===== src/rtl/pipeline_ctrl_pkg.sv =====
// Shared encodings for the MINI-RISC pipeline control blocks.
// Holds the FSM state codes, the forwarding-select codes and the forwarding rule.
package pipeline_ctrl_pkg;

   localparam logic [1:0] STARTUP  = 2'b00;
   localparam logic [1:0] RUN      = 2'b01;
   localparam logic [1:0] MEM_WAIT = 2'b10;

   localparam logic [1:0] FWD_REG = 2'b00;
   localparam logic [1:0] FWD_W   = 2'b01;

   localparam int STARTUP_CYCLES = 2;

   // A source operand takes the W result whenever W writes that register.
   function automatic logic [1:0] fwd_sel(input logic [1:0] write_mode,
                                          input logic [2:0] rd,
                                          input logic [2:0] rs);
      return ((write_mode != 2'b00) && (rd == rs)) ? FWD_W : FWD_REG;
   endfunction

endpackage


===== src/rtl/hazard_ctrl_if.sv =====
// Bundle of pipeline status inputs and hazard-control outputs for hazard_ctrl.
// master is the pipeline side; slave is the controller side.
interface hazard_ctrl_if #(parameter int CNT_W = 16);

   logic [2:0]       rs1_D;
   logic [2:0]       rs2_D;
   logic             uses_rs1_D;
   logic             uses_rs2_D;
   logic [2:0]       rd_E;
   logic [1:0]       write_mode_E;
   logic             mem_read_E;
   logic [2:0]       rs1_E;
   logic [2:0]       rs2_E;
   logic [2:0]       rd_W;
   logic [1:0]       write_mode_W;
   logic             branch_taken_E;
   logic             mem_req_E;
   logic             mem_ready;

   logic             stall_F;
   logic             stall_D;
   logic             stall_E;
   logic             flush_F;
   logic             flush_D;
   logic             flush_E;
   logic [1:0]       fwd_a_E;
   logic [1:0]       fwd_b_E;
   logic [1:0]       state;
   logic [CNT_W-1:0] stall_count;
   logic [CNT_W-1:0] flush_count;
   logic             mem_timeout;

   modport master (
      output rs1_D, rs2_D, uses_rs1_D, uses_rs2_D, rd_E, write_mode_E, mem_read_E,
             rs1_E, rs2_E, rd_W, write_mode_W, branch_taken_E, mem_req_E, mem_ready,
      input  stall_F, stall_D, stall_E, flush_F, flush_D, flush_E, fwd_a_E, fwd_b_E,
             state, stall_count, flush_count, mem_timeout
   );

   modport slave (
      input  rs1_D, rs2_D, uses_rs1_D, uses_rs2_D, rd_E, write_mode_E, mem_read_E,
             rs1_E, rs2_E, rd_W, write_mode_W, branch_taken_E, mem_req_E, mem_ready,
      output stall_F, stall_D, stall_E, flush_F, flush_D, flush_E, fwd_a_E, fwd_b_E,
             state, stall_count, flush_count, mem_timeout
   );

endinterface


===== src/rtl/hazard_ctrl_sat_counter.sv =====
// Parameterised-width incrementer that sticks at all-ones instead of wrapping.
// Synchronous clear has priority over increment.
module sat_counter #(parameter int W = 16) (
   input  logic         clk,
   input  logic         clear,
   input  logic         inc,
   output logic [W-1:0] count
);

   always_ff @(posedge clk) begin
      if (clear)
         count <= '0;
      else if (inc && (count != {W{1'b1}}))
         count <= count + W'(1);
   end

endmodule


===== src/rtl/hazard_ctrl.sv =====
// Stall/flush/forward controller for the F/D/E/W pipeline, including the post-reset
// purge, data-memory wait sequencing and saturating performance counters.
module hazard_ctrl
   import pipeline_ctrl_pkg::*;
#(
   parameter int CNT_W       = 16,
   parameter int MEM_TIMEOUT = 15
) (
   input  logic         clk,
   input  logic         reset,
   hazard_ctrl_if.slave bus
);

   localparam int WAIT_W = $clog2(MEM_TIMEOUT + 1);
   localparam int SU_W   = $clog2(STARTUP_CYCLES + 1);

   logic [1:0]        state_q;
   logic [1:0]        next_state;
   logic [1:0]        dec_state;
   logic [SU_W-1:0]   startup_cnt;
   logic [WAIT_W-1:0] wait_cnt;
   logic              timeout_q;
   logic              load_use;
   logic              mem_stall;
   logic              branch_flush;
   logic              stall_f, stall_d, stall_e;
   logic              flush_f, flush_d, flush_e;

   // While reset is held the controls already look like STARTUP so the pipeline purges.
   assign dec_state = reset ? STARTUP : state_q;

   assign load_use = bus.mem_read_E && (bus.write_mode_E != 2'b00) &&
                     ((bus.uses_rs1_D && (bus.rs1_D == bus.rd_E)) ||
                      (bus.uses_rs2_D && (bus.rs2_D == bus.rd_E)));

   assign mem_stall = bus.mem_req_E && !bus.mem_ready;

   always_comb begin
      next_state   = state_q;
      branch_flush = 1'b0;
      stall_f      = 1'b0;
      stall_d      = 1'b0;
      stall_e      = 1'b0;
      flush_f      = 1'b0;
      flush_d      = 1'b0;
      flush_e      = 1'b0;
      case (dec_state)
         STARTUP: begin
            flush_f = 1'b1;
            flush_d = 1'b1;
            flush_e = 1'b1;
            if (startup_cnt == SU_W'(STARTUP_CYCLES - 1))
               next_state = RUN;
         end
         RUN: begin
            if (mem_stall) begin
               stall_f    = 1'b1;
               stall_d    = 1'b1;
               stall_e    = 1'b1;
               next_state = MEM_WAIT;
            end else if (bus.branch_taken_E) begin
               // The Decode instruction is killed, so a load-use on it is irrelevant.
               flush_f      = 1'b1;
               flush_d      = 1'b1;
               branch_flush = 1'b1;
            end else if (load_use) begin
               stall_f = 1'b1;
               flush_d = 1'b1;
            end
         end
         MEM_WAIT: begin
            if (!bus.mem_ready) begin
               stall_f = 1'b1;
               stall_d = 1'b1;
               stall_e = 1'b1;
            end else begin
               next_state = RUN;
            end
         end
         default: next_state = RUN;
      endcase
   end

   // The wait counter parks at MEM_TIMEOUT; the timeout flag is sticky until reset.
   always_ff @(posedge clk) begin
      if (reset) begin
         state_q     <= STARTUP;
         startup_cnt <= '0;
         wait_cnt    <= '0;
         timeout_q   <= 1'b0;
      end else begin
         state_q <= next_state;
         if (state_q == STARTUP)
            startup_cnt <= startup_cnt + SU_W'(1);
         if (state_q == MEM_WAIT) begin
            if (bus.mem_ready) begin
               wait_cnt <= '0;
            end else begin
               if (wait_cnt != WAIT_W'(MEM_TIMEOUT))
                  wait_cnt <= wait_cnt + WAIT_W'(1);
               if (wait_cnt >= WAIT_W'(MEM_TIMEOUT - 1))
                  timeout_q <= 1'b1;
            end
         end
      end
   end

   sat_counter #(.W(CNT_W)) u_stall_cnt (
      .clk   (clk),
      .clear (reset),
      .inc   (stall_f | stall_d | stall_e),
      .count (bus.stall_count)
   );

   sat_counter #(.W(CNT_W)) u_flush_cnt (
      .clk   (clk),
      .clear (reset),
      .inc   (branch_flush),
      .count (bus.flush_count)
   );

   assign bus.stall_F     = stall_f;
   assign bus.stall_D     = stall_d;
   assign bus.stall_E     = stall_e;
   assign bus.flush_F     = flush_f;
   assign bus.flush_D     = flush_d;
   assign bus.flush_E     = flush_e;
   assign bus.fwd_a_E     = fwd_sel(bus.write_mode_W, bus.rd_W, bus.rs1_E);
   assign bus.fwd_b_E     = fwd_sel(bus.write_mode_W, bus.rd_W, bus.rs2_E);
   assign bus.state       = state_q;
   assign bus.mem_timeout = timeout_q;

endmodule


===== src/flat_wrapper.sv =====
// flat-port wrapper written by rule: the top's interface ports become plain ports
module hazard_ctrl_flat import pipeline_ctrl_pkg::*;
#(
   parameter int CNT_W       = 16,
   parameter int MEM_TIMEOUT = 15
)
  (clk, reset, bus_rs1_D, bus_rs2_D, bus_uses_rs1_D, bus_uses_rs2_D, bus_rd_E, bus_write_mode_E, bus_mem_read_E, bus_rs1_E, bus_rs2_E, bus_rd_W, bus_write_mode_W, bus_branch_taken_E, bus_mem_req_E, bus_mem_ready, bus_stall_F, bus_stall_D, bus_stall_E, bus_flush_F, bus_flush_D, bus_flush_E, bus_fwd_a_E, bus_fwd_b_E, bus_state, bus_stall_count, bus_flush_count, bus_mem_timeout);
  hazard_ctrl_if #(.CNT_W(CNT_W)) bus_i ();
  input  logic clk;
  input  logic reset;
  input wire logic [$bits(bus_i.rs1_D)-1:0] bus_rs1_D;
  input wire logic [$bits(bus_i.rs2_D)-1:0] bus_rs2_D;
  input wire logic [$bits(bus_i.uses_rs1_D)-1:0] bus_uses_rs1_D;
  input wire logic [$bits(bus_i.uses_rs2_D)-1:0] bus_uses_rs2_D;
  input wire logic [$bits(bus_i.rd_E)-1:0] bus_rd_E;
  input wire logic [$bits(bus_i.write_mode_E)-1:0] bus_write_mode_E;
  input wire logic [$bits(bus_i.mem_read_E)-1:0] bus_mem_read_E;
  input wire logic [$bits(bus_i.rs1_E)-1:0] bus_rs1_E;
  input wire logic [$bits(bus_i.rs2_E)-1:0] bus_rs2_E;
  input wire logic [$bits(bus_i.rd_W)-1:0] bus_rd_W;
  input wire logic [$bits(bus_i.write_mode_W)-1:0] bus_write_mode_W;
  input wire logic [$bits(bus_i.branch_taken_E)-1:0] bus_branch_taken_E;
  input wire logic [$bits(bus_i.mem_req_E)-1:0] bus_mem_req_E;
  input wire logic [$bits(bus_i.mem_ready)-1:0] bus_mem_ready;
  output wire logic [$bits(bus_i.stall_F)-1:0] bus_stall_F;
  output wire logic [$bits(bus_i.stall_D)-1:0] bus_stall_D;
  output wire logic [$bits(bus_i.stall_E)-1:0] bus_stall_E;
  output wire logic [$bits(bus_i.flush_F)-1:0] bus_flush_F;
  output wire logic [$bits(bus_i.flush_D)-1:0] bus_flush_D;
  output wire logic [$bits(bus_i.flush_E)-1:0] bus_flush_E;
  output wire logic [$bits(bus_i.fwd_a_E)-1:0] bus_fwd_a_E;
  output wire logic [$bits(bus_i.fwd_b_E)-1:0] bus_fwd_b_E;
  output wire logic [$bits(bus_i.state)-1:0] bus_state;
  output wire logic [$bits(bus_i.stall_count)-1:0] bus_stall_count;
  output wire logic [$bits(bus_i.flush_count)-1:0] bus_flush_count;
  output wire logic [$bits(bus_i.mem_timeout)-1:0] bus_mem_timeout;
  assign bus_i.rs1_D = bus_rs1_D;
  assign bus_i.rs2_D = bus_rs2_D;
  assign bus_i.uses_rs1_D = bus_uses_rs1_D;
  assign bus_i.uses_rs2_D = bus_uses_rs2_D;
  assign bus_i.rd_E = bus_rd_E;
  assign bus_i.write_mode_E = bus_write_mode_E;
  assign bus_i.mem_read_E = bus_mem_read_E;
  assign bus_i.rs1_E = bus_rs1_E;
  assign bus_i.rs2_E = bus_rs2_E;
  assign bus_i.rd_W = bus_rd_W;
  assign bus_i.write_mode_W = bus_write_mode_W;
  assign bus_i.branch_taken_E = bus_branch_taken_E;
  assign bus_i.mem_req_E = bus_mem_req_E;
  assign bus_i.mem_ready = bus_mem_ready;
  assign bus_stall_F = bus_i.stall_F;
  assign bus_stall_D = bus_i.stall_D;
  assign bus_stall_E = bus_i.stall_E;
  assign bus_flush_F = bus_i.flush_F;
  assign bus_flush_D = bus_i.flush_D;
  assign bus_flush_E = bus_i.flush_E;
  assign bus_fwd_a_E = bus_i.fwd_a_E;
  assign bus_fwd_b_E = bus_i.fwd_b_E;
  assign bus_state = bus_i.state;
  assign bus_stall_count = bus_i.stall_count;
  assign bus_flush_count = bus_i.flush_count;
  assign bus_mem_timeout = bus_i.mem_timeout;
  hazard_ctrl #(.CNT_W(CNT_W), .MEM_TIMEOUT(MEM_TIMEOUT)) u_core (.clk(clk), .reset(reset), .bus(bus_i));
endmodule

===== config.mk =====
export PLATFORM = ihp-sg13g2
export DESIGN_NAME = hazard_ctrl_flat
export DESIGN_NICKNAME = d
export VERILOG_FILES = /design/src/rtl/pipeline_ctrl_pkg.sv /design/src/rtl/hazard_ctrl_if.sv /design/src/rtl/hazard_ctrl_sat_counter.sv /design/src/rtl/hazard_ctrl.sv /design/src/flat_wrapper.sv
export SDC_FILE = /design/constraint.sdc
export NUM_CORES = 1
export LEC_CHECK = 0
export ABC_AREA = 1
export BUFFER_PORTS_ARGS = -buffer_cell sg13g2_buf_2
export CORE_UTILIZATION = 45
export CTS_CLUSTER_SIZE = 6
export DETAILED_ROUTE_END_ITERATION = 10
export PLACE_DENSITY_LB_ADDON = 0.1
export REMOVE_ABC_BUFFERS = 1
export SKIP_CTS_REPAIR_TIMING = 1
export SLEW_MARGIN = 20
export SYNTH_ARGS = -nofsm -noshare
export SYNTH_HDL_FRONTEND = slang
export SYNTH_SLANG_ARGS = --single-unit

===== constraint.sdc =====
create_clock -name clk -period 4.16 [get_ports clk]
set_input_delay 0 -clock clk [delete_from_list [all_inputs] [get_ports clk]]
set_output_delay 0 -clock clk [all_outputs]
set_load 0.02 [all_outputs]

# ---- After elaboration in Yosys (flattened, before gate mapping)
# Cells that the tools add are included.
# W data, S select, Z words.
dict set report word_totals {
  register_bits 41
  latch_bits 0
  ram_bits 0
  rom_bits 0
  in_bits 30
  output_inout_bits 45
  memories 0
}
dict set report classes {
  n_addsub 4
  mul 0
  n_div 0
  magnitude_cmp 1
  eq_ne 14
  shifts 0
  mux 24
  bitwise_logic 3
  n_reduce_logical 19
}
# operator count
set op_table {}
lappend op_table {{$add A16 B1 Y16 const B} 2}
lappend op_table {{$ne A16 B16 Y1 const B} 2}
lappend op_table {{$mux W1} 13}
lappend op_table {{$eq A3 B3 Y1} 4}
lappend op_table {{$logic_and A1 B1 Y1} 9}
lappend op_table {{$mux W2} 4}
lappend op_table {{$mux W4} 2}
lappend op_table {{$pmux W1 S2} 4}
lappend op_table {{$pmux W2 S3} 1}
lappend op_table {{$reduce_and A3 Y1} 2}
lappend op_table {{$reduce_bool A2 Y1} 3}
lappend op_table {{$add A4 B1 Y4 const B} 1}
lappend op_table {{$eq A2 B1 Y1 const B} 2}
lappend op_table {{$eq A2 B2 Y1 const B} 2}
lappend op_table {{$ge A4 B4 Y1 const B} 1}
lappend op_table {{$logic_not A2 Y1} 2}
lappend op_table {{$ne A2 B1 Y1 const B} 2}
lappend op_table {{$ne A4 B4 Y1 const B} 1}
lappend op_table {{$add A2 B1 Y2 const B} 1}
lappend op_table {{$ne A2 B2 Y1 const B} 1}
lappend op_table {{$or A1 B1 Y1} 2}
lappend op_table {{$reduce_and A2 Y1} 1}
lappend op_table {{$logic_not A1 Y1} 1}
lappend op_table {{$logic_or A1 B1 Y1} 1}
lappend op_table {{$not A1 Y1} 1}

# ---- Depth between registers and ports, before layout
# Gate-level depths: netlist of run 1.
dict set report logic_depth {
  ltp_word 11
  mapped_depth 14
  mapped_depth_nobuf 14
}

# ---- By module
# A second synthesis of run 1 with hierarchy kept.
dict set report unflattened {
  hier_cells 336
  hier_area_um2 4572.3
}
# mod instances cells_each area_each_um2
set by_module_without_submodules {}
lappend by_module_without_submodules {sat_counter 2 116 1654.7}
lappend by_module_without_submodules {hazard_ctrl 1 104 1262.8}

# ---- Worst setup path before layout of run 1
# OpenSTA, ideal clock, no wires.
dict set report synth_timing {
  path_kind {register to register}
  startpoint {register u_core.u_flush_cnt.count[1]}
  endpoint {register u_core.u_flush_cnt.count[0]}
  setup_time_ns 0.122
  t_arrival_ns 1.385
  required_time_ns 4.038
  setup_slack_ns 2.653
  stages_incl_launch_ff 13
  period_less_slack_ns 1.507
  cell_sequence {dfrbpq_1 > nand2_2 > nor3_2 > nand4_1 > nor3_2 > nand3_1 > nor3_2 > nand3_1 > buf_4 > buf_8 > nand2_1 > nand2_1 > a21oi_2}
}
dict set report synth_between {
  elab_chain_len 2
}
# element line_no
set synth_rtl {}
lappend synth_rtl {{start: declaration} hazard_ctrl_sat_counter.sv:7} ;# output logic [W-1:0] count
lappend synth_rtl {{start signal: assignment} hazard_ctrl_sat_counter.sv:14} ;# count <= count + W'(1);
lappend synth_rtl {{$ne A16 B16 Y1} hazard_ctrl_sat_counter.sv:13} ;# else if (inc && (count != {W{1'b1}}))
lappend synth_rtl {{$logic_and A1 B1 Y1} hazard_ctrl_sat_counter.sv:13}
# Every way passes these cells.
# A chain may end at the register's enable or synchronous reset.

# ---- Final worst setup path of run 1
dict set report layout_timing {
  startpoint {register u_core.u_flush_cnt.count[1]}
  endpoint {register u_core.u_flush_cnt.count[6]}
}
dict set report layout_between {
  elab_chain_len 2
}
# element
set layout_rtl {}
lappend layout_rtl {{parallel branches: the longest is 2 deep, another holds $add A16 B1 Y16}}
# Several ways; the timed one is not identified.

==> report_table.html, run 1 <==
<table>
<tr><th>Metric</th><th>Value</th></tr>
<tr><th colspan="2">Min path</th></tr>
<tr><td>Hold-critical path depth</td><td>4</td></tr>
<tr><td>End of the worst hold path</td><td>u_core.bus.mem_timeout$_SDFFE_PP0P_</td></tr>
<tr><td>Class of the most critical hold timing path</td><td>in -&gt; reg</td></tr>
<tr><td>Startpoint of the most critical hold path</td><td>bus_mem_ready</td></tr>
<tr><th colspan="2">Job</th></tr>
<tr><td>Max-cap violations</td><td>0</td></tr>
<tr><th colspan="2">Synthesis</th></tr>
<tr><td>Post-synthesis sequential area ratio</td><td>44.87%</td></tr>
<tr><td>Netlist area before placement</td><td>4476 µm²</td></tr>
<tr><td>Mean instance size in the synthesized netlist</td><td>13.61 µm²</td></tr>
<tr><td>Flop and latch count out of synthesis</td><td>41</td></tr>
<tr><td>Count of cell types in the netlist</td><td>26</td></tr>
<tr><td>Syn Inst Count</td><td>329</td></tr>
<tr><td>Yosys Warn Count</td><td>1</td></tr>
<tr><td>Most common flop cell mapped by yosys</td><td>dfrbpq_1</td></tr>
<tr><th colspan="2">Power and ir drop</th></tr>
<tr><td>Power density of the placed cells</td><td>158.3 nW/µm²</td></tr>
<tr><td>Maximum ir drop on the vdd rail</td><td>1567 µV</td></tr>
<tr><td>Total power after layout</td><td>0.8743 mW</td></tr>
<tr><td>Static Leakage</td><td>282.6 nW</td></tr>
<tr><th colspan="2">Detailed routing</th></tr>
<tr><td>Final routed wirelength across all metal layers</td><td>8186 µm</td></tr>
<tr><td>Detailed-route DRC error count</td><td>0</td></tr>
<tr><td>Detailed Route Iter0 Violations</td><td>86</td></tr>
<tr><td>Routed via count</td><td>2238</td></tr>
<tr><td>Wirelength per Cell</td><td>17.91 µm</td></tr>
<tr><td>Via density per instance</td><td>4.897</td></tr>
<tr><td>Antenna-violating nets left</td><td>0</td></tr>
<tr><td>First-pass detailed-route iteration total</td><td>4</td></tr>
<tr><th colspan="2">STA</th></tr>
<tr><td>Transition at the pin with the smallest max-transition slack</td><td>0.3273 ns</td></tr>
<tr><td>Final worst path period share</td><td>43.35%</td></tr>
<tr><td>Worst-case hold slack</td><td>0.04842 ns</td></tr>
<tr><td>Relative slew margins</td><td>86.95%</td></tr>
<tr><td>Total negative slack</td><td>0 ns</td></tr>
<tr><td>Min Tclk post-route</td><td>1.803 ns</td></tr>
<tr><td>Setup repair after global routing missed its margin</td><td>no</td></tr>
<tr><td>Achievable Freq</td><td>554.6 MHz</td></tr>
<tr><td>Number of hold violations in the final report</td><td>0</td></tr>
<tr><td>Total of endpoints with negative setup slack in the final report</td><td>0</td></tr>
<tr><td>Number of max-fanout violations in the final report</td><td>0</td></tr>
<tr><td>Max Transition Viols Final</td><td>0</td></tr>
<tr><td>Maximum clock skew at final layout</td><td>0.007087 ns</td></tr>
<tr><th colspan="2">Cells and area</th></tr>
<tr><td>Share of final-layout standard cells stronger than drive strength 1</td><td>20.13%</td></tr>
<tr><td>Storage cell area</td><td>2009 µm²</td></tr>
<tr><td>Number of filler cells placed in the layout</td><td>575</td></tr>
<tr><td>Highest-count cells in the layout ignoring fill and taps</td><td>buf_2, inv_1, nand2_1</td></tr>
<tr><td>Commonest non-fill, non-tap cell in the layout</td><td>buf_2</td></tr>
<tr><td>Post-synthesis to final-layout area growth</td><td>23.39%</td></tr>
<tr><td>Final std cells w/o fill</td><td>457</td></tr>
<tr><td>Diode insertion count for antenna repair</td><td>0</td></tr>
<tr><td>Net total in the final layout</td><td>482</td></tr>
<tr><td>Multi-input logic area</td><td>2027 µm²</td></tr>
<tr><th colspan="2">Clock tree</th></tr>
<tr><td>Deepest level of the CTS H-tree</td><td>3</td></tr>
<tr><td>Number of clock buffers inserted by TritonCTS</td><td>9</td></tr>
<tr><td>Clock tree buffer depth</td><td>2</td></tr>
<tr><td>Clock Pin Slew Worst Setup and Hold Paths</td><td>0.04 ns</td></tr>
<tr><td>Clock tree from TritonCTS</td><td>built</td></tr>
<tr><td>Number of sinks on the clock net</td><td>41</td></tr>
<tr><td>Clock latency on the worst-skew pair</td><td>0.23 ns</td></tr>
<tr><td>Clock Tree Root</td><td>buf_4</td></tr>
<tr><th colspan="2">Floorplanning</th></tr>
<tr><td>DIE AREA</td><td>18150 µm²</td></tr>
<tr><td>I/O pin count</td><td>75</td></tr>
<tr><td>Core box area</td><td>9765 µm²</td></tr>
<tr><td>Tap cells</td><td>0</td></tr>
<tr><td>Placement row count</td><td>26</td></tr>
<tr><td>DIE HEIGHT</td><td>134.7 µm</td></tr>
<tr><td>Effective utilization at floorplan</td><td>45.84%</td></tr>
<tr><td>Floorplan die width</td><td>134.7 µm</td></tr>
<tr><th colspan="2">Critical path</th></tr>
<tr><td>R2r setup slk</td><td>2.36 ns</td></tr>
<tr><td>Required time reported for the critical path endpoint</td><td>4.26 ns</td></tr>
<tr><td>Category of the worst setup path launch point</td><td>flop</td></tr>
<tr><td>Nature of the critical path endpoint</td><td>flop</td></tr>
<tr><td>Type of the worst setup path</td><td>reg -&gt; reg</td></tr>
<tr><td>Crit Reg-Reg Endpoint</td><td>u_core.u_flush_cnt.count[6]$_SDFFE_PP0P_</td></tr>
<tr><td>Worst R2R Start</td><td>u_core.u_flush_cnt.count[1]$_SDFFE_PP0P_</td></tr>
<tr><td>Critical path data arrival time</td><td>1.91 ns</td></tr>
<tr><td>Depth of the worst register-to-register path</td><td>11</td></tr>
<tr><td>Maximum fanout along the worst path</td><td>7</td></tr>
<tr><th colspan="2">Placement</th></tr>
<tr><td>Cell total after placement</td><td>441</td></tr>
<tr><td>Detailed-placement wirelength estimate</td><td>6755 µm</td></tr>
<tr><td>Gp weighted congestion</td><td>0.5707</td></tr>
<tr><td>Number of port buffers</td><td>72</td></tr>
<tr><th colspan="2">Outcome</th></tr>
<tr><td>Result of the run</td><td>finished clean</td></tr>
<tr><th colspan="2">GRT</th></tr>
<tr><td>Number of global-route vias before repair</td><td>2249</td></tr>
<tr><td>All-layer global routing usage</td><td>6.343%</td></tr>
<tr><td>Wire length of the first global-routing pass</td><td>12990 µm</td></tr>
<tr><td>Initial antenna violation count</td><td>0</td></tr>
<tr><td>GRT Residual Overflow</td><td>0</td></tr>
<tr><td>Pin count of the biggest net entering global routing</td><td>9</td></tr>
</table>
flip-flops by register name, summed over array words and instances (netlist names):
signal,flops
u_core.bus.state,2
u_core.wait_cnt,4
u_core.u_flush_cnt.count,16
u_core.u_stall_cnt.count,16
u_core.bus.mem_timeout,1
u_core.startup_cnt,2
cell families after synthesis:
| group | Yosys count | share of synthesized area [%] |
|---|---|---|
| and+or+nand+nor | 162 | 30.56 |
| buffers and inverters | 62 | 9.526 |
| AOI/OAI and AO/OA | 46 | 9.526 |
| xor gates and xnor gates | 16 | 5.188 |
| other | 2 | 0.3243 |
| DFF | 41 | 44.87 |
area by class of cell:
type                       count  area share [%]
multi-input combinational    224           36.70
sequential                    41           36.37
timing repair buffer          84           13.40
tie                           43           5.650
inverter                      49           4.829
clock buffer                   9           2.365
clock inverter                 7          0.6899
layer usage:
metal	up-vias	wire (µm)	global-route usage (%)
Metal4	0	75	0
Metal5	-	0	0
Metal1	1281	-	-
Metal2	937	4506	15.82
Metal3	20	3605	10.19
critical path, cell delays in order, from the launching register on:
cell and delay (ns):
dfrbpq_1 0.22, nand2_2 0.09, nor3_2 0.13, nand4_1 0.17, nor3_2 0.13, nand3_1 0.18, nor3_2 0.14, nand3_1 0.26
buf_1 0.18, nand2_1 0.06, nand2_1 0.05, a21oi_1 0.06
synth_stat cells, drive strengths merged, types with 3 or more instances:
cell type  count  area (µm²)
a21oi         37       341.1
buf           13       159.7
dfrbpq        41        2009
inv           49       266.7
nand2         60       450.0
nand2b         4       36.29
nand3         27       244.9
nand4          3       32.66
nor2          33       239.5
nor2b         13       117.9
nor3          17       197.8
o21ai          8       72.58
xnor2         13       188.7
xor2           3       43.55
how the worst max path moves through the flow:
stage,startpoint,end,slack (ns)
6_report,u_core.u_flush_cnt.count[1]$_SDFFE_PP0P_,u_core.u_flush_cnt.count[6]$_SDFFE_PP0P_,2.36
5_1_grt,u_core.u_flush_cnt.count[1]$_SDFFE_PP0P_,u_core.u_flush_cnt.count[8]$_SDFFE_PP0P_,2.12
4_1_cts,u_core.u_flush_cnt.count[1]$_SDFFE_PP0P_,u_core.u_flush_cnt.count[6]$_SDFFE_PP0P_,2.34
3_5_place_dp,u_core.u_flush_cnt.count[1]$_SDFFE_PP0P_,u_core.u_flush_cnt.count[6]$_SDFFE_PP0P_,2.35
3_3_place_gp,u_core.u_flush_cnt.count[1]$_SDFFE_PP0P_,u_core.u_flush_cnt.count[6]$_SDFFE_PP0P_,2.36
2_1_floorplan,u_core.u_flush_cnt.count[1]$_SDFFE_PP0P_,u_core.u_flush_cnt.count[3]$_SDFFE_PP0P_,2.39
where the power goes:
part	internal [mW]	switching (mW)
registers	0.560	0.0103
logic	0.0479	0.0795
clock network	0.0845	0.0914
metrics by stage:
step	worst slack [ns]	cell area, µm²	util, %
2_1_floorplan	2.391	4614	-
3_3_place_gp	2.362	5354	54.83
3_5_place_dp	2.355	5354	54.83
4_1_cts	2.337	5523	56.56
5_1_grt	2.123	5523	56.56
6_report	2.357	5523	56.56
No activity file was read; power rests on OpenSTA's default activity.
==> run 2: changes to the inputs <==
clock period = 1.5 ns   (was 4.16 ns; I/O delays follow)
==> report_table.html, run 2 (synthesized netlist as in run 1, its figures left out) <==
<table>
<tr><th>Metric</th><th>Value</th></tr>
<tr><th colspan="2">Outcome</th></tr>
<tr><td>Result of the run</td><td>finished, violations left</td></tr>
<tr><td>Violations in the final reports</td><td>setup timing</td></tr>
<tr><th colspan="2">Floorplanning</th></tr>
<tr><td>Floorplan die width</td><td>134.7 µm</td></tr>
<tr><td>DIE AREA</td><td>18150 µm²</td></tr>
<tr><td>DIE HEIGHT</td><td>134.7 µm</td></tr>
<tr><td>I/O pin count</td><td>75</td></tr>
<tr><td>Effective utilization at floorplan</td><td>45.84%</td></tr>
<tr><td>Tap cells</td><td>0</td></tr>
<tr><td>Core box area</td><td>9765 µm²</td></tr>
<tr><td>Placement row count</td><td>26</td></tr>
<tr><th colspan="2">Power and ir drop</th></tr>
<tr><td>Clock group share of total power</td><td>20.0%</td></tr>
<tr><td>Power density of the placed cells</td><td>413.7 nW/µm²</td></tr>
<tr><td>Internal power</td><td>1.954 mW</td></tr>
<tr><td>Static Leakage</td><td>256.0 nW</td></tr>
<tr><td>Switching power of the nets</td><td>0.5337 mW</td></tr>
<tr><td>Logic gate share of total power</td><td>16.4%</td></tr>
<tr><td>Sequential group share of total power</td><td>63.6%</td></tr>
<tr><td>Maximum ir drop on the vdd rail</td><td>4613 µV</td></tr>
<tr><td>Sw frac</td><td>21.45%</td></tr>
<tr><th colspan="2">STA</th></tr>
<tr><td>Max Transition Viols Final</td><td>0</td></tr>
<tr><td>Relative slew margins</td><td>92.02%</td></tr>
<tr><td>Number of hold violations in the final report</td><td>0</td></tr>
<tr><td>Number of max-fanout violations in the final report</td><td>0</td></tr>
<tr><td>Maximum clock skew at final layout</td><td>0.005378 ns</td></tr>
<tr><td>Final worst path period share</td><td>104.6%</td></tr>
<tr><td>Transition at the pin with the smallest max-transition slack</td><td>0.2002 ns</td></tr>
<tr><td>Setup repair after global routing missed its margin</td><td>yes</td></tr>
<tr><td>Setup ws final</td><td>-0.06843 ns</td></tr>
<tr><td>Min Tclk post-route</td><td>1.568 ns</td></tr>
<tr><td>Total of endpoints with negative setup slack in the final report</td><td>26</td></tr>
<tr><td>Worst-case hold slack</td><td>0.03182 ns</td></tr>
<tr><td>Achievable Freq</td><td>637.6 MHz</td></tr>
<tr><td>Total negative slack</td><td>-1.047 ns</td></tr>
<tr><th colspan="2">GRT</th></tr>
<tr><td>Wire length of the first global-routing pass</td><td>13360 µm</td></tr>
<tr><td>Pin count of the biggest net entering global routing</td><td>9</td></tr>
<tr><td>Initial antenna violation count</td><td>0</td></tr>
<tr><td>GRT Residual Overflow</td><td>0</td></tr>
<tr><td>Number of global-route vias before repair</td><td>2360</td></tr>
<tr><td>All-layer global routing usage</td><td>6.564%</td></tr>
<tr><th colspan="2">Cells and area</th></tr>
<tr><td>Largest regs</td><td>u_core.u_flush_cnt.count x16, u_core.u_stall_cnt.count x16, u_core.wait_cnt x4</td></tr>
<tr><td>Commonest non-fill, non-tap cell in the layout</td><td>buf_2</td></tr>
<tr><td>Share of final-layout standard cells stronger than drive strength 1</td><td>29.01%</td></tr>
<tr><td>Number of filler cells placed in the layout</td><td>561</td></tr>
<tr><td>Highest-count cells in the layout ignoring fill and taps</td><td>buf_2, inv_1, tiehi</td></tr>
<tr><td>Net total in the final layout</td><td>518</td></tr>
<tr><td>Diode insertion count for antenna repair</td><td>0</td></tr>
<tr><td>Final cell area excluding filler cells</td><td>6015 µm²</td></tr>
<tr><td>Post-synthesis to final-layout area growth</td><td>34.37%</td></tr>
<tr><th colspan="2">Job</th></tr>
<tr><td>Max-cap violations</td><td>0</td></tr>
<tr><th colspan="2">Detailed routing</th></tr>
<tr><td>Final routed wirelength across all metal layers</td><td>8989 µm</td></tr>
<tr><td>Detailed-route DRC error count</td><td>0</td></tr>
<tr><td>First-pass detailed-route iteration total</td><td>4</td></tr>
<tr><td>Routed via count</td><td>2427</td></tr>
<tr><td>Detailed Route Iter0 Violations</td><td>183</td></tr>
<tr><td>Wirelength per Cell</td><td>18.23 µm</td></tr>
<tr><td>Via density per instance</td><td>4.923</td></tr>
<tr><td>Antenna-violating nets left</td><td>0</td></tr>
<tr><th colspan="2">Placement</th></tr>
<tr><td>Placement-stage cell area</td><td>5499 µm²</td></tr>
<tr><td>Place WS</td><td>-0.02485 ns</td></tr>
<tr><td>Gp weighted congestion</td><td>0.5707</td></tr>
<tr><td>Detailed-placement wirelength estimate</td><td>6823 µm</td></tr>
<tr><td>Number of port buffers</td><td>72</td></tr>
<tr><th colspan="2">Clock tree</th></tr>
<tr><td>Clock latency on the worst-skew pair</td><td>0.23 ns</td></tr>
<tr><td>Number of clock buffers inserted by TritonCTS</td><td>9</td></tr>
<tr><td>Clock tree from TritonCTS</td><td>built</td></tr>
<tr><td>Clock Tree Root</td><td>buf_4</td></tr>
<tr><td>Number of sinks on the clock net</td><td>41</td></tr>
<tr><td>Clock tree buffer depth</td><td>2</td></tr>
<tr><td>Deepest level of the CTS H-tree</td><td>3</td></tr>
<tr><td>Clock Pin Slew Worst Setup and Hold Paths</td><td>0.05 ns</td></tr>
<tr><th colspan="2">Critical path</th></tr>
<tr><td>Maximum fanout along the worst path</td><td>7</td></tr>
<tr><td>Type of the worst setup path</td><td>reg -&gt; reg</td></tr>
<tr><td>Category of the worst setup path launch point</td><td>flop</td></tr>
<tr><td>Required time reported for the critical path endpoint</td><td>1.62 ns</td></tr>
<tr><td>Cell with the largest stage delay on the worst path</td><td>dfrbpq_2</td></tr>
<tr><td>Critical Path, Cell by Cell</td><td>nand2_2 &gt; nor3_2 &gt; nand4_1 &gt; nor3_2 &gt; nand3_1 &gt; nor3_2 &gt; nand3_1 &gt; buf_2 &gt; nand2_2 &gt; buf_8 &gt; nand2_1 &gt; nand2_2 &gt; nor2_2</td></tr>
<tr><td>Largest stage delay on the critical path</td><td>0.19 ns</td></tr>
<tr><td>Critical path data arrival time</td><td>1.69 ns</td></tr>
<tr><td>Nature of the critical path endpoint</td><td>flop</td></tr>
<tr><th colspan="2">Min path</th></tr>
<tr><td>Class of the most critical hold timing path</td><td>in -&gt; reg</td></tr>
</table>
run 2: changes by cell type in the layout (fill, tap and decap cells not counted), sizes merged:
cell	delta
buf	+36
run 2: final timing paths:
path              cells after the start  slack [ns]                                     start                                       end
setup / recovery                     13       -0.07  u_core.u_stall_cnt.count[1]$_SDFFE_PP0P_  u_core.u_stall_cnt.count[1]$_SDFFE_PP0P_
hold / removal                        4        0.03                             bus_mem_ready       u_core.bus.mem_timeout$_SDFFE_PP0P_
setup reg to reg                     13       -0.07  u_core.u_stall_cnt.count[1]$_SDFFE_PP0P_  u_core.u_stall_cnt.count[1]$_SDFFE_PP0P_
hold reg to reg                       2        0.30       u_core.bus.mem_timeout$_SDFFE_PP0P_       u_core.bus.mem_timeout$_SDFFE_PP0P_
run 2: routing by layer:
| metal | vias up | wire length [µm] | GRT usage [%] |
|---|---|---|---|
| Metal5 | - | 0 | 0 |
| Metal3 | 28 | 3988 | 11.30 |
| Metal2 | 1042 | 4840 | 15.38 |
| Metal1 | 1357 | - | - |
| Metal4 | 0 | 160 | 0 |
run 2: stage by stage:
step	cells	util (%)	power (mW)
CTS	473	58.05	2.477
global placement	457	56.32	1.970
finish	493	61.59	2.488
global route	493	61.59	2.613
detailed placement	457	56.32	1.976
floorplan	357	-	1.815
run 2: area by class of cell:
cell class	count	area [µm²]	share of cell area [%]
Clock buffer	9	130.6	2.172
Clock inverter	7	38.10	0.6335
Inverter	49	272.2	4.525
Multi-Input combinational cell	224	2175	36.17
Sequential cell	41	2018	33.54
Tie cell	43	312.1	5.189
Timing Repair Buffer	120	1069	17.77
run 2: power groups by stage:
stage / combinational (mW) / sequential, mW / clock, mW
3_3_place_gp: 0.371 / 1.60 / 0
3_5_place_dp: 0.375 / 1.60 / 0
5_1_grt: 0.453 / 1.59 / 0.575
4_1_cts: 0.376 / 1.58 / 0.521
6_report: 0.408 / 1.58 / 0.498
2_1_floorplan: 0.199 / 1.62 / 0
run 2: critical path, delay by kind of cell (launching register included):
family                 cells  cell delay (ns)
buffers and inverters      2             0.22
AND/OR/NAND/NOR           11             1.06
flip-flops                 1             0.19
==> run 3: changes to the inputs <==
ABC_AREA = 0   (was 1)
PLACE_DENSITY = 0.83   (was not set)
PLACE_DENSITY_LB_ADDON = not set   (was 0.1)
==> report_table.html, run 3 <==
<table>
<tr><th>Metric</th><th>Value</th></tr>
<tr><th colspan="2">Synthesis</th></tr>
<tr><td>Most common flop cell mapped by yosys</td><td>dfrbpq_1</td></tr>
<tr><td>Mean instance size in the synthesized netlist</td><td>15.47 µm²</td></tr>
<tr><td>Top cell type's share of synthesized area</td><td>44.48%</td></tr>
<tr><td>Cell type contributing the most total cell area after synthesis</td><td>dfrbpq_1</td></tr>
<tr><td>Count of cell types in the netlist</td><td>34</td></tr>
<tr><td>Post-synthesis sequential area ratio</td><td>44.48%</td></tr>
<tr><td>Netlist area before placement</td><td>4516 µm²</td></tr>
<tr><td>Top cells by area in the synthesized netlist</td><td>dfrbpq_1, nor2_1, mux2_1</td></tr>
<tr><td>Yosys Warn Count</td><td>1</td></tr>
<tr><td>Flop and latch count out of synthesis</td><td>41</td></tr>
<tr><td>Top cells by count, synth</td><td>dfrbpq_1, nor2_1, a21oi_1</td></tr>
<tr><td>Count leader, synth</td><td>dfrbpq_1</td></tr>
<tr><td>Syn Inst Count</td><td>292</td></tr>
<tr><th colspan="2">Power and ir drop</th></tr>
<tr><td>Maximum ir drop on the vdd rail</td><td>2999 µV</td></tr>
<tr><td>Static Leakage</td><td>280.3 nW</td></tr>
<tr><td>Power density of the placed cells</td><td>415.4 nW/µm²</td></tr>
<tr><th colspan="2">STA</th></tr>
<tr><td>Number of hold violations in the final report</td><td>0</td></tr>
<tr><td>Total negative slack</td><td>0 ns</td></tr>
<tr><td>Number of max-fanout violations in the final report</td><td>0</td></tr>
<tr><td>Transition at the pin with the smallest max-transition slack</td><td>0.2303 ns</td></tr>
<tr><td>Maximum clock skew at final layout</td><td>0.003905 ns</td></tr>
<tr><td>Relative slew margins</td><td>90.81%</td></tr>
<tr><td>Worst-case hold slack</td><td>0.1000 ns</td></tr>
<tr><td>Setup repair after global routing missed its margin</td><td>no</td></tr>
<tr><td>Min Tclk post-route</td><td>1.397 ns</td></tr>
<tr><td>Achievable Freq</td><td>715.8 MHz</td></tr>
<tr><td>Max Transition Viols Final</td><td>0</td></tr>
<tr><td>Total of endpoints with negative setup slack in the final report</td><td>0</td></tr>
<tr><td>Final worst path period share</td><td>93.14%</td></tr>
<tr><th colspan="2">Cells and area</th></tr>
<tr><td>Post-synthesis to final-layout area growth</td><td>24.71%</td></tr>
<tr><td>Post-Route Utilization</td><td>57.40%</td></tr>
<tr><td>Diode insertion count for antenna repair</td><td>0</td></tr>
<tr><td>Net total in the final layout</td><td>446</td></tr>
<tr><td>Number of filler cells placed in the layout</td><td>563</td></tr>
<tr><td>Final std cells w/o fill</td><td>421</td></tr>
<tr><td>Share of final-layout standard cells stronger than drive strength 1</td><td>20.67%</td></tr>
<tr><td>Highest-count cells in the layout ignoring fill and taps</td><td>buf_2, dfrbpq_1, tiehi</td></tr>
<tr><td>Commonest non-fill, non-tap cell in the layout</td><td>buf_2</td></tr>
<tr><td>Largest regs</td><td>u_core.u_flush_cnt.count x16, u_core.u_stall_cnt.count x16, u_core.wait_cnt x4</td></tr>
<tr><th colspan="2">Clock tree</th></tr>
<tr><td>Deepest level of the CTS H-tree</td><td>3</td></tr>
<tr><td>Clock latency on the worst-skew pair</td><td>0.23 ns</td></tr>
<tr><td>Number of clock buffers inserted by TritonCTS</td><td>9</td></tr>
<tr><td>Clock tree buffer depth</td><td>2</td></tr>
<tr><td>Number of sinks on the clock net</td><td>41</td></tr>
<tr><td>Clock Tree Root</td><td>buf_4</td></tr>
<tr><td>Clock Pin Slew Worst Setup and Hold Paths</td><td>0.05 ns</td></tr>
<tr><td>Clock tree from TritonCTS</td><td>built</td></tr>
<tr><th colspan="2">Critical path</th></tr>
<tr><td>Category of the worst setup path launch point</td><td>flop</td></tr>
<tr><td>Critical Path, Cell by Cell</td><td>nand4_1 &gt; nor4_2 &gt; buf_1 &gt; a21oi_1 &gt; o21ai_1 &gt; mux2_1</td></tr>
<tr><td>Nature of the critical path endpoint</td><td>flop</td></tr>
<tr><td>Critical path data arrival time</td><td>1.51 ns</td></tr>
<tr><td>Type of the worst setup path</td><td>reg -&gt; reg</td></tr>
<tr><td>Maximum fanout along the worst path</td><td>8</td></tr>
<tr><td>Cell with the largest stage delay on the worst path</td><td>dfrbpq_1</td></tr>
<tr><td>Required time reported for the critical path endpoint</td><td>1.61 ns</td></tr>
<tr><td>Largest stage delay on the critical path</td><td>0.24 ns</td></tr>
<tr><th colspan="2">Placement</th></tr>
<tr><td>Detailed-placement wirelength estimate</td><td>7595 µm</td></tr>
<tr><td>Cell total after placement</td><td>404</td></tr>
<tr><td>Gp weighted congestion</td><td>0.5018</td></tr>
<tr><td>Number of port buffers</td><td>72</td></tr>
<tr><th colspan="2">Floorplanning</th></tr>
<tr><td>Effective utilization at floorplan</td><td>46.02%</td></tr>
<tr><td>Tap cells</td><td>0</td></tr>
<tr><td>Core box area</td><td>9812 µm²</td></tr>
<tr><td>I/O pin count</td><td>75</td></tr>
<tr><td>DIE HEIGHT</td><td>135.2 µm</td></tr>
<tr><td>Floorplan die width</td><td>135.2 µm</td></tr>
<tr><td>DIE AREA</td><td>18270 µm²</td></tr>
<tr><td>Placement row count</td><td>26</td></tr>
<tr><th colspan="2">Detailed routing</th></tr>
<tr><td>Detailed-route DRC error count</td><td>0</td></tr>
<tr><td>Routed via count</td><td>2312</td></tr>
<tr><td>Detailed Route Iter0 Violations</td><td>183</td></tr>
<tr><td>Final routed wirelength across all metal layers</td><td>9263 µm</td></tr>
<tr><td>Via density per instance</td><td>5.492</td></tr>
<tr><td>First-pass detailed-route iteration total</td><td>4</td></tr>
<tr><td>Antenna-violating nets left</td><td>0</td></tr>
<tr><td>Wirelength per Cell</td><td>22.00 µm</td></tr>
<tr><th colspan="2">GRT</th></tr>
<tr><td>Wire length of the first global-routing pass</td><td>14550 µm</td></tr>
<tr><td>Initial antenna violation count</td><td>0</td></tr>
<tr><td>GRT Residual Overflow</td><td>0</td></tr>
<tr><td>Number of global-route vias before repair</td><td>2301</td></tr>
<tr><td>Pin count of the biggest net entering global routing</td><td>9</td></tr>
<tr><td>All-layer global routing usage</td><td>7.137%</td></tr>
<tr><th colspan="2">Min path</th></tr>
<tr><td>Class of the most critical hold timing path</td><td>in -&gt; reg</td></tr>
<tr><th colspan="2">Job</th></tr>
<tr><td>Max-cap violations</td><td>0</td></tr>
<tr><th colspan="2">Outcome</th></tr>
<tr><td>Result of the run</td><td>finished clean</td></tr>
</table>
run 3: path summary, 6_finish.rpt:
kind | startpoint | to | slack, ns | cells after the start
worst max-delay path | u_core.u_stall_cnt.count[0]$_SDFFE_PP0P_ | u_core.u_stall_cnt.count[1]$_SDFFE_PP0P_ | 0.10 | 6
worst min-delay path | reset | u_core.u_stall_cnt.count[15]$_SDFFE_PP0P_ | 0.10 | 3
worst max register to register | u_core.u_stall_cnt.count[0]$_SDFFE_PP0P_ | u_core.u_stall_cnt.count[1]$_SDFFE_PP0P_ | 0.10 | 6
worst min register to register | u_core.bus.mem_timeout$_SDFFE_PP0P_ | u_core.bus.mem_timeout$_SDFFE_PP0P_ | 0.30 | 2
run 3: power by group:
part | internal, mW | switching [mW] | total (mW)
registers | 1.54 | 0.0339 | 1.57
clock network | 0.234 | 0.255 | 0.490
logic | 0.122 | 0.158 | 0.281
total | 1.89 | 0.448 | 2.34
run 3: logic make-up after synthesis:
| group | after synthesis | synth area share, % |
|---|---|---|
| and+or+nand+nor | 120 | 25.07 |
| AOI/OAI and AO/OA | 61 | 13.82 |
| DFF | 41 | 44.48 |
| buffers and inverters | 37 | 5.384 |
| xor gates and xnor gates | 19 | 6.107 |
| muxes | 12 | 4.821 |
| other | 2 | 0.3214 |
run 3: per-layer routing:
metal	vias up	routed length, µm	share of wire, %	global-route usage, %
Metal4	0	187	2.0	0
Metal1	1267	-	-	-
Metal5	-	0	0	0
Metal3	52	3434	37	9.561
Metal2	993	5642	61	20.27
run 3: layout make-up:
| type | count | area [µm²] | area share (%) |
|---|---|---|---|
| clock buffer | 9 | 130.6 | 2.320 |
| clock inverter | 7 | 38.10 | 0.6765 |
| tie | 43 | 312.1 | 5.541 |
| timing repair buffer | 87 | 772.9 | 13.72 |
| multi-input combinational | 212 | 2250 | 39.95 |
| inverter | 22 | 119.8 | 2.126 |
| sequential | 41 | 2009 | 35.66 |
run 3: stage by stage:
stage	power [mW]	instance area, µm²	worst slack, ns
after floorplan	1.747	4690	0.1415
after global placement	1.851	5447	0.2003
after detailed placement	1.865	5447	0.1218
after CTS	2.355	5616	0.1087
after global routing	2.430	5632	0.009872
final	2.339	5632	0.1029
run 3: worst max-delay path: cells and delay by family (launching register included):
family	cells	cell delay, ns
and+or+nand+nor	2	0.47
muxes	1	0.19
buffers and inverters	1	0.21
DFF	1	0.24
AOI/OAI and AO/OA	2	0.17
